==> src/rtl/uart_pkg.sv <==
// Shared types and constants for the UART transmit arbiter.
package uart_pkg;

    localparam int BYTE_W = 8;

    typedef enum logic [1:0] {
        IDLE      = 2'd0,
        SEND      = 2'd1,
        WAIT_DONE = 2'd2
    } state_t;

endpackage

==> src/rtl/rr_select.sv <==
// Round-robin selector: one-hot pick of the first requester strictly after
// last_owner, wrapping around. Zero output when nobody requests.
module rr_select
    import uart_pkg::*;
#(
    parameter int  NUM_REQ = 4,
    localparam int IDX_W   = (NUM_REQ > 1) ? $clog2(NUM_REQ) : 1
) (
    input  logic [NUM_REQ-1:0] req,
    input  logic [IDX_W-1:0]   last_owner,
    output logic [NUM_REQ-1:0] grant
);

    logic             found;
    logic [IDX_W-1:0] idx;

    always_comb begin
        grant = '0;
        found = 1'b0;
        idx   = '0;
        for (int k = 1; k <= NUM_REQ; k++) begin
            idx = IDX_W'((int'(last_owner) + k) % NUM_REQ);
            if (!found && req[idx]) begin
                grant[idx] = 1'b1;
                found      = 1'b1;
            end
        end
    end

endmodule

==> src/rtl/uart_tx_arbiter.sv <==
// Arbitrates several packet byte streams onto one UART transmitter; the grant
// is held for a whole packet unless the owner stalls for MAX_GAP cycles.
module uart_tx_arbiter
    import uart_pkg::*;
#(
    parameter int NUM_REQ = 4,
    parameter int MAX_GAP = 1024
) (
    input  logic                      clk,
    input  logic                      rst_n,
    input  logic [NUM_REQ-1:0]        req_valid,
    input  logic [NUM_REQ*BYTE_W-1:0] req_data,
    input  logic [NUM_REQ-1:0]        req_last,
    output logic [NUM_REQ-1:0]        req_ready,
    output logic                      tx_start,
    output logic [BYTE_W-1:0]         tx_data,
    input  logic                      tx_done,
    output logic [NUM_REQ-1:0]        grant,
    output logic                      gap_timeout,
    output state_t                    state_dbg
);

    localparam int IDX_W = (NUM_REQ > 1) ? $clog2(NUM_REQ) : 1;
    localparam int GAP_W = $clog2(MAX_GAP + 1);
    localparam logic [GAP_W-1:0] GAP_LIMIT = GAP_W'(MAX_GAP - 1);

    state_t             state;
    state_t             state_nxt;
    logic [NUM_REQ-1:0] grant_rr;
    logic [IDX_W-1:0]   last_owner;
    logic [IDX_W-1:0]   owner_idx;
    logic [BYTE_W-1:0]  owner_data;
    logic               owner_last;
    logic               owner_valid;
    logic               last_q;
    logic [GAP_W-1:0]   gap_cnt;
    logic               take;
    logic               accept;
    logic               timeout;
    logic               release_pkt;

    assign state_dbg = state;

    rr_select #(
        .NUM_REQ(NUM_REQ)
    ) u_rr_select (
        .req       (req_valid),
        .last_owner(last_owner),
        .grant     (grant_rr)
    );

    // Handshake: a byte transfers in a SEND cycle where the owner's req_valid is
    // high; data and last are captured on that edge and req_ready pulses the
    // following cycle, so requesters hold data/last until they see req_ready.
    always_comb begin
        owner_idx  = '0;
        owner_data = '0;
        owner_last = 1'b0;
        for (int i = 0; i < NUM_REQ; i++) begin
            if (grant[i]) begin
                owner_idx  = IDX_W'(i);
                owner_data = req_data[i*BYTE_W +: BYTE_W];
                owner_last = req_last[i];
            end
        end
    end

    assign owner_valid = |(req_valid & grant);

    always_ff @(posedge clk or negedge rst_n) begin
        if (!rst_n) begin
            state <= IDLE;
        end else begin
            state <= state_nxt;
        end
    end

    always_comb begin
        state_nxt = state;
        case (state)
            IDLE: begin
                if (take) state_nxt = SEND;
            end
            SEND: begin
                if (accept)       state_nxt = WAIT_DONE;
                else if (timeout) state_nxt = IDLE;
            end
            WAIT_DONE: begin
                if (tx_done) state_nxt = last_q ? IDLE : SEND;
            end
            default: state_nxt = IDLE;
        endcase
    end

    always_comb begin
        take        = 1'b0;
        accept      = 1'b0;
        timeout     = 1'b0;
        release_pkt = 1'b0;
        case (state)
            IDLE: begin
                take = |req_valid;
            end
            SEND: begin
                accept      = owner_valid;
                timeout     = !owner_valid && (gap_cnt == GAP_LIMIT);
                release_pkt = timeout;
            end
            WAIT_DONE: begin
                release_pkt = tx_done && last_q;
            end
            default: ;
        endcase
    end

    always_ff @(posedge clk or negedge rst_n) begin
        if (!rst_n) begin
            grant       <= '0;
            last_owner  <= IDX_W'(NUM_REQ - 1);
            gap_cnt     <= '0;
            tx_data     <= '0;
            last_q      <= 1'b0;
            req_ready   <= '0;
            tx_start    <= 1'b0;
            gap_timeout <= 1'b0;
        end else begin
            req_ready   <= accept ? grant : '0;
            tx_start    <= accept;
            gap_timeout <= timeout;
            if (accept) begin
                tx_data <= owner_data;
                last_q  <= owner_last;
            end
            if (take) begin
                grant <= grant_rr;
            end else if (release_pkt) begin
                grant      <= '0;
                last_owner <= owner_idx;
            end
            // Counts stalled SEND cycles only; any other cycle restarts it.
            if (state == SEND && !owner_valid && !timeout) begin
                gap_cnt <= gap_cnt + GAP_W'(1);
            end else begin
                gap_cnt <= '0;
            end
        end
    end

endmodule

==> config.mk <==
export PLATFORM = asap7
export DESIGN_NAME = uart_tx_arbiter
export DESIGN_NICKNAME = d
export VERILOG_FILES = /design/src/rtl/uart_pkg.sv /design/src/rtl/rr_select.sv /design/src/rtl/uart_tx_arbiter.sv
export SDC_FILE = /design/constraint.sdc
export NUM_CORES = 1
export LEC_CHECK = 0
export ABC_AREA = 1
export BUFFER_PORTS_ARGS = -buffer_cell BUFx2_ASAP7_75t_R
export CORE_MARGIN = 2
export CORE_UTILIZATION = 44
export CORNER = BC
export CTS_CLUSTER_SIZE = 8
export DETAILED_ROUTE_END_ITERATION = 16
export PLACE_DENSITY_LB_ADDON = 0.1
export SYNTH_ARGS = -nofsm -noshare
export SYNTH_HDL_FRONTEND = slang
export SYNTH_HIERARCHICAL = 1
export SYNTH_MINIMUM_KEEP_SIZE = 0
export SYNTH_SLANG_ARGS = --single-unit
==> constraint.sdc <==
# times in ps, capacitances in fF
create_clock -name clk -period 450 [get_ports clk]
set_input_delay 90 -clock clk [delete_from_list [all_inputs] [get_ports clk]]
set_output_delay 90 -clock clk [all_outputs]
set_load 2 [all_outputs]
==> run summary, run 1 <==
### Run status
* result of the run: finished clean

### STA
* Max Transition Viols Final: 0
* Final TNS setup: 0 ps
* Max Fclk: 3600 MHz
* max-slew headroom at the worst pin: 63.7%
* endpoints failing setup: 0
* final period demand of the worst path: 278 ps
* RSZ-0062 raised after global routing: no
* maximum clock skew at final layout: 3.65 ps
* final worst-path cycle share: 61.7%
* Slew @ Worst Pin: 116 ps
* minimum hold slack: 38.1 ps
* total count of hold-check failures in the final report: 0

### Die
* width of the chip: 13.1 um
* starting density of the core: 45.5%
* Die Outline Area: 173 um2
* Core Rows: 33
* number of placed I/O pins: 63
* y dimension of the die: 13.1 um
* core area: 80.8 um2

### Placement
* final estimated routing congestion in global placement: 0.534
* number of buffer cells added on primary ports: 62
* hpwl dp: 619 um
* dpl cells: 428
* Placed Area: 43.3 um2

### Yosys
* post-synthesis cell type with the largest combined area: DFFASRHQNx1_ASAP7_75t_R
* Syn. warnings: 33
* most instantiated library cell after synthesis: INVx1_ASAP7_75t_R
* number of distinct library cells after synthesis: 31
* most used standard cells in the synthesized netlist: INVx1_ASAP7_75t_R, DFFASRHQNx1_ASAP7_75t_R, NAND2x1_ASAP7_75t_R
* sequential element share of the synthesized area: 35.1%
* number of synthesized register bits: 34
* commonest register cell after synthesis: DFFASRHQNx1_ASAP7_75t_R
* synthesized netlist cell count: 277
* asr flop ratio synth: 100%
* share of the synthesized area in the top cell type: 35.1%
* Post-Syn Area: 36.7 um2
* top area cells in the synthesized netlist: DFFASRHQNx1_ASAP7_75t_R, NAND2x1_ASAP7_75t_R, OAI21x1_ASAP7_75t_R, AND3x1_ASAP7_75t_R, INVx1_ASAP7_75t_R
* synthesized area divided by synthesized cell count: 0.133 um2

### Route
* detailed router's first-iteration violation count: 48
* DR pass1 iterations: 3
* via count: 2,570
* wire length per cell after detailed routing: 1.72 um
* Post-route DRC: 0
* detailed-route wire length: 751 um
* Routed Antenna Nets: 0
* via-per-instance ratio: 5.89

### Worst setup path
* Setup CP Type: flop to primary output
* Worst Path Arrival: 188 ps
* sort of element at the start of the critical path: flop
* Setup crit end kind: primary output
* critical path required time: 360 ps
* critical-path maximum fanout: 14

### Cells and area
* Ant. Diodes: 0
* area used by multi-input combinational logic: 19.9 um2
* cell area after layout: 44.2 um2
* number of filler cells placed in the layout: 460
* number of standard cells in the final layout excluding fillers: 436
* number of nets in the layout: 412
* area overhead of the layout relative to synthesis: 20.3%
* Sequential cell area: 12.9 um2
* fraction of final layout cells with drive strength greater than 1: 33.8%

### Clocking
* clock tree root buffer cell: BUFx2_ASAP7_75t_R
* number of clock buffers inserted by TritonCTS: 5
* Post-CTS Hold Buffers: 0
* number of buffers on the longest clock path: 2
* H-tree levels: 2
* clock tree from TritonCTS: done
* Post-CTS Setup Inserts: 0
* Clock Sink Count: 34
* clock latency at the later pin of the worst-skew pair: 38 ps
* register clock-pin slew on the reported worst setup and hold paths: 23 ps
* Resized cells post-CTS: 0

### GRT
* overall fraction of global-route tracks in use: 5.33%
* first-pass GRT wire length: 1.21 mm
* vias in the first global route: 2,455
* total global routing overflow: 0
* pin count of the biggest net entering global routing: 35

### Power and ir drop
* areal power density over the cells: 15,700 nW/um2
* leakage dissipation: 21.6 nW
* peak supply drop: 3740 uV

### Job
* total of max-cap violations: 0

### Min path
* Hold Crit Class: flop to flop

## power by group
part / total (mW) / switching [mW] / internal [mW] / leakage, nW
Sequential: 0.172 / 0.0394 / 0.133 / 3.63
Combinational: 0.437 / 0.277 / 0.160 / 17.3
Clock: 0.0834 / 0.0386 / 0.0448 / 0.674
## through the flow
stage / total power, mW / setup WS [ps] / util [%]
detailed placement: 0.617 / 205 / 53.6
finish: 0.693 / 172 / 54.7
floorplan: 0.575 / 240 / -
global route: 0.724 / 165 / 54.7
global placement: 0.615 / 206 / 53.6
CTS: 0.699 / 172 / 54.7
## flip-flops by register name (all words and copies together) (netlist names)
name	flops
gap_timeout	1
state_dbg	2
last_q	1
tx_data	8
tx_start	1
last_owner	2
grant	4
gap_cnt	11
req_ready	4
## metal layers
layer  global-route usage [%]  wire length (um)  up-vias
M7                          0                 0        -
M6                          0                 0        0
M5                       3.29                71        0
M4                       1.46                50       52
M3                       9.97               350      136
M2                       11.4               278     1346
M1                          -                 -     1036
## worst paths after layout
path / startpoint / end / slack (ps) / depth (start not counted)
max reg2reg: grant[3] / tx_data[0] / 202 / 6
max: grant[3] / grant[3] / 172 / 2
min: tx_data[1] / tx_data[1] / 38 / 1
min in group asynchronous: rst_n / tx_data[4] / 68 / 1
min reg2reg: tx_data[1] / tx_data[1] / 38 / 1
max in group asynchronous: rst_n / last_owner[0] / 329 / 1
## cell families after synthesis
group           after synthesis  share of synthesized area (%)
buf+inv                      61                           10.6
flops                        34                           35.1
compound gates               59                           18.8
xor+xnor                      1                          0.437
other cells                   1                          0.119
simple gates                121                           34.9
## worst max-delay path, cell delays in order, from the launching register on
cell,delay [ps]
DFFASRHQNx1_ASAP7_75t_R,85
INVx2_ASAP7_75t_R,38
BUFx2_ASAP7_75t_R,24
## area by class of cell
class / instances / area share (%)
clock buffers: 8 / 2.01
inverters: 51 / 5.84
multi-input cells: 181 / 45.0
flip-flops and latches: 34 / 29.2
well taps: 66 / 4.35
tie cells: 34 / 3.37
repair buffers: 62 / 10.2
## cell usage in the layout (no fill, tap or decap)
master | netlist | layout
BUFx2_ASAP7_75t_R | 5 | 67
INVx1_ASAP7_75t_R | 40 | 40
DFFASRHQNx1_ASAP7_75t_R | 34 | 34
TIEHIx1_ASAP7_75t_R | 1 | 34
NAND2x1_ASAP7_75t_R | 32 | 32
OAI21x1_ASAP7_75t_R | 22 | 22
AND3x1_ASAP7_75t_R | 20 | 20
NOR2x1_ASAP7_75t_R | 19 | 19
AND2x2_ASAP7_75t_R | 13 | 13
NAND2x2_ASAP7_75t_R | 12 | 12
AOI21x1_ASAP7_75t_R | 9 | 9
OA21x2_ASAP7_75t_R | 9 | 9
NAND3x1_ASAP7_75t_R | 8 | 8
OAI22x1_ASAP7_75t_R | 6 | 6
AO32x1_ASAP7_75t_R | 6 | 6
INVx2_ASAP7_75t_R | 5 | 5
INVx4_ASAP7_75t_R | 5 | 5
NOR3x1_ASAP7_75t_R | 5 | 5
NOR2x2_ASAP7_75t_R | 4 | 4
AO21x1_ASAP7_75t_R | 4 | 4
BUFx8_ASAP7_75t_R | 0 | 3
AOI22x1_ASAP7_75t_R | 2 | 2
OR2x2_ASAP7_75t_R | 2 | 2
AND2x4_ASAP7_75t_R | 2 | 2
OR4x1_ASAP7_75t_R | 2 | 2
NOR3x2_ASAP7_75t_R | 1 | 1
XNOR2x2_ASAP7_75t_R | 1 | 1
OR3x1_ASAP7_75t_R | 1 | 1
INVx5_ASAP7_75t_R | 1 | 1
AOI211x1_ASAP7_75t_R | 1 | 1
Note: power is estimated with default switching activity, not from simulation.
==> run 2, diff against run 1 <==
==> constraint.sdc (replaced) <==
# times in ps, capacitances in fF
create_clock -name clk -period 280 [get_ports clk]
set_input_delay 56 -clock clk [delete_from_list [all_inputs] [get_ports clk]]
set_output_delay 56 -clock clk [all_outputs]
set_load 2 [all_outputs]
==> run 2 against run 1 <==
Compared with the run above:
- hold slack got worse by 17 ps
- total power increased by 61%
- critical path type is now flop to flop
- setup slack got worse by 130 ps
- cell area increased by 0.69%
- sequential power increased by 52%
- largest cell class unchanged
- global-route usage increased by 0.091 points
- clock-buffer cell count unchanged
- first-iteration DRC count increased by 38%
- critical path depth increased by 9
- via count increased by 1.9%
- non-clock buffer count increased by 4
- wire length increased by 0.53%
- critical endpoint is now grant[1]
==> run summary, run 2 (synthesis results as in run 1) <==
### Clocking
* Post-CTS Setup Inserts: 0, unchanged
* Post-CTS Hold Buffers: 0, unchanged
* clock tree root buffer cell: BUFx2_ASAP7_75t_R
* number of clock buffers inserted by TritonCTS: 5, unchanged
* number of buffers on the longest clock path: 2, unchanged
* register clock-pin slew on the reported worst setup and hold paths: 25 ps, +2 ps
* Clock Sink Count: 34, unchanged
* H-tree levels: 2, unchanged
* clock latency at the later pin of the worst-skew pair: 38 ps, about the same
* Resized cells post-CTS: 0, unchanged
* clock tree from TritonCTS: done

### Placement
* final estimated routing congestion in global placement: 0.537, +0.54%
* hpwl dp: 627 um, +1.3%
* number of buffer cells added on primary ports: 62, unchanged

### STA
* endpoints failing setup: 0, unchanged
* final period demand of the worst path: 234 ps
* RSZ-0062 raised after global routing: no
* total count of hold-check failures in the final report: 0, unchanged
* Max Fclk: 4270 MHz
* Slew @ Worst Pin: 89.9 ps, -26.3 ps
* Final TNS setup: 0 ps, unchanged
* Max Transition Viols Final: 0, unchanged
* maximum clock skew at final layout: 4.21 ps, +0.559 ps
* final worst-path cycle share: 83.7%
* max-slew headroom at the worst pin: 71.9%, +8.2 points

### Route
* amount of wire on M3 after detailed routing: 358 um, +2.3%
* WL M4: 60 um, +20%
* Post-route DRC: 0, unchanged
* detailed router's first-iteration violation count: 66, +38%
* via count: 2,618, +1.9%
* DR pass1 iterations: 4, +1
* wire length on M2: 266 um, -4.3%
* wire length per cell after detailed routing: 1.72 um, -0.38%
* Routed Antenna Nets: 0, unchanged
* highest layer used for signal routing: M5
* via-per-instance ratio: 5.95, +0.94%
* detailed-route wire length: 755 um, +0.53%

### GRT
* vias in the first global route: 2,513, +2.4%
* total global routing overflow: 0, unchanged
* pin count of the biggest net entering global routing: 19, -46%
* overall fraction of global-route tracks in use: 5.42%, +0.091 points
* first-pass GRT wire length: 1.23 mm, +1.8%

### Worst setup path
* sort of element at the start of the critical path: flop
* critical path required time: 304 ps, -56 ps
* critical-path maximum fanout: 8, -6
* Worst Path Arrival: 258 ps, +70 ps
* buffering stage count on the worst path with inverters included: 1, -1
* maximum cell stage delay along the critical path: 42 ps, -43 ps
* Setup crit end kind: flop
* Setup CP Type: flop to flop
* Worst path top cell family by delay: simple AND/OR/NAND/NOR gates
* Cell Chain, Critical Path: INVx1, NOR2x2, NAND2x2, NAND2x2, NOR2x2, NAND2x1, OAI21x1, NOR2x1, NAND2x2, NAND2x1, OAI21x1
* cell seen most often among critical-path stages: NAND2x2_ASAP7_75t_R
* Crit-path slowest cell: INVx1_ASAP7_75t_R

### Cells and area
* number of nets in the layout: 416, +0.97%
* number of filler cells placed in the layout: 470, +2.2%
* Top Registers: gap_cnt: 11 flops, tx_data: 8 flops
* flip-flop count of the largest register, all copies and words added: 11, unchanged
* area overhead of the layout relative to synthesis: 21.1%
* top register by number of flip-flops: gap_cnt
* most common cell after layout, fill and taps aside: BUFx2_ASAP7_75t_R
* Ant. Diodes: 0, unchanged
* area used by multi-input combinational logic: 19.9 um2, unchanged
* fraction of final layout cells with drive strength greater than 1: 34.5%, +0.71 points
* leading cell types in the layout, fill and taps excluded: BUFx2_ASAP7_75t_R, INVx1_ASAP7_75t_R, DFFASRHQNx1_ASAP7_75t_R, TIEHIx1_ASAP7_75t_R, NAND2x1_ASAP7_75t_R
* Sequential cell area: 12.9 um2, unchanged

### Die
* Core Rows: 33, unchanged
* Die Outline Area: 173 um2, unchanged
* y dimension of the die: 13.1 um, unchanged
* number of placed I/O pins: 63, unchanged
* core area: 80.8 um2, unchanged
* width of the chip: 13.1 um, unchanged
* starting density of the core: 45.5%, unchanged

### Power and ir drop
* peak supply drop: 6530 uV, +74%
* areal power density over the cells: 25,100 nW/um2, +60%
* leakage dissipation: 21.9 nW, +1.5%
* Final Power: 1.12 mW, +61%

### Min path
* Hold Crit Class: input port to async pin

### Job
* total of max-cap violations: 0, unchanged

### Run status
* result of the run: finished clean

==> run 2: cell types whose count changed in the layout (fill, tap and decap cells not counted), sizes merged <==
| cell | delta |
|---|---|
| BUF | +4 |
==> run 2: layout make-up <==
class,instances,area share (%)
clock buffers,8,1.90
inverters,51,5.80
multi-input cells,181,44.7
flip-flops and latches,34,29.0
well taps,66,4.33
tie cells,34,3.34
repair buffers,66,10.9
==> run 2: stage by stage <==
step	instances	hold slack (ps)	utilization (%)	area (um2)	worst slack, ps
floorplan	310	30.2	-	38.2	82.4
global placement	432	37.8	54.0	43.7	51.7
detailed placement	432	38.0	54.0	43.7	49.3
CTS	440	22.3	55.1	44.5	45.9
global route	440	19.9	55.1	44.5	37.9
finish	440	21.2	55.1	44.5	45.8
==> run 2: routing by layer <==
metal | GRT usage (%) | up-vias
M1 | - | 1044
M6 | 0 | 0
M7 | 0 | -
M4 | 1.82 | 60
M3 | 10.5 | 155
M2 | 11.0 | 1359
M5 | 3.25 | 0
==> run 2: power breakdown <==
part	leakage [nW]	total, mW	switching [mW]	internal (mW)
Clock	0.641	0.130	0.0614	0.0685
Combinational	17.7	0.724	0.461	0.262
Sequential	3.63	0.262	0.0483	0.213
Total	21.9	1.12	0.571	0.544
==> run 2: worst paths after layout <==
kind                            cells after the start  slack [ps]            to          start
worst min register to register                      1          38    tx_data[0]     tx_data[0]
worst max-delay path                               11          46      grant[1]  last_owner[1]
worst min-delay path                                1          21  state_dbg[0]          rst_n
worst max register to register                     11          46      grant[1]  last_owner[1]
max in group asynchronous                           2         207      grant[0]          rst_n
min in group clk                                    3          30    tx_data[2]    req_data[2]
==> run 3, diff against run 2 <==
--- a/config.mk
+++ b/config.mk
@@ -5,7 +5,7 @@
 export SDC_FILE = /design/constraint.sdc
 export NUM_CORES = 1
 export LEC_CHECK = 0
-export ABC_AREA = 1
+export ABC_AREA = 0
 export BUFFER_PORTS_ARGS = -buffer_cell BUFx2_ASAP7_75t_R
 export CORE_MARGIN = 2
 export CORE_UTILIZATION = 44
==> constraint.sdc (replaced) <==
# times in ps, capacitances in fF
create_clock -name clk -period 200 [get_ports clk]
set_input_delay 40 -clock clk [delete_from_list [all_inputs] [get_ports clk]]
set_output_delay 40 -clock clk [all_outputs]
set_load 2 [all_outputs]
==> run 3 against run 2 <==
Compared with the run above:
- critical path depth is 6 lower
- non-clock buffer count is 10 higher
- first-iteration DRC count is 35% higher
- setup slack worse by 36 ps
- highest routed layer unchanged
==> run summary, run 3 <==
### Yosys
* sequential element share of the synthesized area: 45.8%, +11 points
* post-synthesis cell type with the largest combined area: DFFASRHQNx1_ASAP7_75t_R
* Syn. warnings: 33, unchanged
* synthesized area divided by synthesized cell count: 0.147 um2, +11%
* number of distinct library cells after synthesis: 32, +3.2%
* most used standard cells in the synthesized netlist: DFFASRHQNx1_ASAP7_75t_R, INVx1_ASAP7_75t_R, AO221x1_ASAP7_75t_R
* most instantiated library cell after synthesis: DFFASRHQNx1_ASAP7_75t_R
* top area cells in the synthesized netlist: DFFASRHQNx1_ASAP7_75t_R, AO221x1_ASAP7_75t_R, OA21x2_ASAP7_75t_R, INVx1_ASAP7_75t_R, AND3x1_ASAP7_75t_R
* share of the synthesized area in the top cell type: 45.8%, +11 points
* synthesized netlist cell count: 191, -31%
* Post-Syn Area: 28.1 um2, -23%
* commonest register cell after synthesis: DFFASRHQNx1_ASAP7_75t_R
* asr flop ratio synth: 100%, unchanged
* number of synthesized register bits: 34, unchanged

### Worst setup path
* Worst path top cell family by delay: simple AND/OR/NAND/NOR gates
* Cell Chain, Critical Path: OR4x1, OR5x1, BUFx3, OR3x1, AND3x1
* Setup CP Type: flop to flop
* count of cells along the worst register-to-register path: 5, -6
* Setup crit end kind: flop
* setup slack, reg-to-reg: 10 ps, -36 ps
* capturing instance or port of the critical path: gap_cnt[10]
* critical-path maximum fanout: 4, -4
* buffering stage count on the worst path with inverters included: 1, unchanged
* Crit-path slowest cell: OR5x1_ASAP7_75t_R
* worst setup path startpoint: gap_cnt[3]
* worst reg2reg endpoint: gap_cnt[10]
* Worst Path Arrival: 225 ps, -34 ps
* maximum cell stage delay along the critical path: 49 ps, +6 ps
* sort of element at the start of the critical path: flop
* Worst path depth: 5, -6
* critical path required time: 235 ps, -69 ps
* start of the worst register-to-register path: gap_cnt[3]

### Clocking
* clock tree root buffer cell: BUFx2_ASAP7_75t_R
* clock latency at the later pin of the worst-skew pair: 38 ps, about the same
* register clock-pin slew on the reported worst setup and hold paths: 23 ps, -2 ps
* number of buffers on the longest clock path: 2, unchanged
* Post-CTS Setup Inserts: 0, unchanged
* Post-CTS Hold Buffers: 0, unchanged
* number of clock buffers inserted by TritonCTS: 5, unchanged
* Resized cells post-CTS: 0, unchanged
* clock tree from TritonCTS: done
* H-tree levels: 2, unchanged
* Clock Sink Count: 34, unchanged

### Cells and area
* area used by multi-input combinational logic: 12.9 um2, -35%
* leading cell types in the layout, fill and taps excluded: BUFx2_ASAP7_75t_R, DFFASRHQNx1_ASAP7_75t_R, TIEHIx1_ASAP7_75t_R
* flip-flop count of the largest register, all copies and words added: 11, unchanged
* most common cell after layout, fill and taps aside: BUFx2_ASAP7_75t_R
* Ant. Diodes: 0, unchanged
* cell area after layout: 37.0 um2, -17%
* Top Registers: gap_cnt: 11 flops, tx_data: 8 flops
* number of filler cells placed in the layout: 392, -17%
* top register by number of flip-flops: gap_cnt
* Sequential cell area: 12.9 um2, unchanged
* number of nets in the layout: 341, -18%
* fraction of final layout cells with drive strength greater than 1: 43.5%, +9.0 points
* area overhead of the layout relative to synthesis: 31.6%

### Route
* Routed Antenna Nets: 0, unchanged
* via count: 2,262, -14%
* Post-route DRC: 0, unchanged
* wire length on M2: 227 um, -15%
* wire length per cell after detailed routing: 1.84 um, +7.3%
* WL M4: 63 um, +5.0%
* highest layer used for signal routing: M5
* DR pass1 iterations: 4, unchanged
* via-per-instance ratio: 6.34, +6.5%
* amount of wire on M3 after detailed routing: 297 um, -17%
* detailed router's first-iteration violation count: 89, +35%
* detailed-route wire length: 657 um, -13%

### GRT
* vias in the first global route: 2,084, -17%
* first-pass GRT wire length: 1.05 mm, -15%
* total global routing overflow: 0, unchanged
* overall fraction of global-route tracks in use: 5.52%, +0.099 points
* pin count of the biggest net entering global routing: 31, +12

### STA
* max-slew headroom at the worst pin: 67.6%, -4.3 points
* maximum clock skew at final layout: 2.98 ps, -1.23 ps
* endpoints failing setup: 0, unchanged
* total count of hold-check failures in the final report: 0, unchanged
* Max Transition Viols Final: 0, unchanged
* Final TNS setup: 0 ps, unchanged
* worst setup margin: 10.0 ps, -35.7 ps
* RSZ-0062 raised after global routing: no
* Max Fclk: 5260 MHz, +23%
* Slew @ Worst Pin: 104 ps, +13.6 ps
* final period demand of the worst path: 190 ps, -44.3 ps
* final worst-path cycle share: 95.0%, +11 points

### Die
* core area: 62.2 um2, -23%
* number of placed I/O pins: 63, unchanged
* Die Outline Area: 144 um2, -17%
* Core Rows: 29, -12%
* starting density of the core: 45.2%, -0.20 points
* width of the chip: 12.0 um, -8.7%
* y dimension of the die: 12.0 um, -8.7%

### Job
* total of max-cap violations: 0, unchanged

### Placement
* hpwl dp: 530 um, -15%
* Placed Area: 36.2 um2, -17%
* final estimated routing congestion in global placement: 0.559, +4.2%
* Placement Setup Slack: 14.2 ps, -35.1 ps
* number of buffer cells added on primary ports: 62, unchanged

### Power and ir drop
* peak supply drop: 6930 uV, +6.1%
* leakage dissipation: 18.0 nW, -18%
* areal power density over the cells: 34,200 nW/um2, +36%

### Min path
* Hold Crit Class: input port to async pin

### Run status
* result of the run: finished clean

## run 3: changes by cell type in the layout (fill, tap and decap cells not counted), sizes merged, moves of 6 or more
cell,before,now
AND3,20,13
AOI21,9,0
NAND3,8,0
AO221,0,18
NAND2,44,6
NOR2,23,10
AND2,15,7
OR2,2,12
INV,51,31
OAI21,22,7
NOR3,6,0
BUF,74,84
## run 3: layer usage
metal,vias up,track usage (%)
M7,-,0
M6,0,0
M5,0,3.52
M4,59,2.24
M3,150,10.2
M2,1204,11.2
M1,849,-
## run 3: layout make-up
type	count	area share, %
clock buffers	8	2.28
inverters	31	3.86
multi-input cells	116	34.9
flip-flops and latches	34	34.8
well taps	58	4.57
tie cells	34	4.02
repair buffers	76	15.5
## run 3: worst min-delay path by stage
stage / endpoint / depth (start not counted)
after CTS: tx_data[3] / 1
final: tx_data[3] / 1
after global placement: gap_cnt[10] / 2
after global routing: tx_data[3] / 1
after detailed placement: gap_cnt[10] / 2
after floorplan: last_owner[0] / 0
## run 3: worst register-to-register path, stage delays in order (launching register included)
cell and delay (ps):
DFFASRHQNx1_ASAP7_75t_R 47, OR4x1_ASAP7_75t_R 30, OR5x1_ASAP7_75t_R 49, BUFx3_ASAP7_75t_R 23, OR3x1_ASAP7_75t_R 23, AND3x1_ASAP7_75t_R 14
## run 3: logic make-up after synthesis
group                  after synthesis  share of synthesized area, %
AO/OA/AOI/OAI                       55                          24.3
XOR/XNOR                             3                          1.71
buffers and inverters               40                          8.04
flip-flops                          34                          45.8
other                                1                         0.156
AND/OR/NAND/NOR                     58                          20.0
## run 3: power by group
part / internal [mW] / total, mW / switching [mW]
sequential: 0.322 / 0.360 / 0.0382
clock: 0.0959 / 0.180 / 0.0844
combinational: 0.362 / 0.725 / 0.363
total: 0.780 / 1.27 / 0.485
## run 3: through the flow
step / utilization (%) / instances / hold WS, ps / power, mW
2_1_floorplan: - / 224 / 14.2 / 0.931
3_3_place_gp: 58.2 / 349 / 44.2 / 1.09
3_5_place_dp: 58.2 / 349 / 43.7 / 1.10
4_1_cts: 59.6 / 357 / 15.8 / 1.28
5_1_grt: 59.6 / 357 / 13.3 / 1.32
6_report: 59.6 / 357 / 13.9 / 1.27
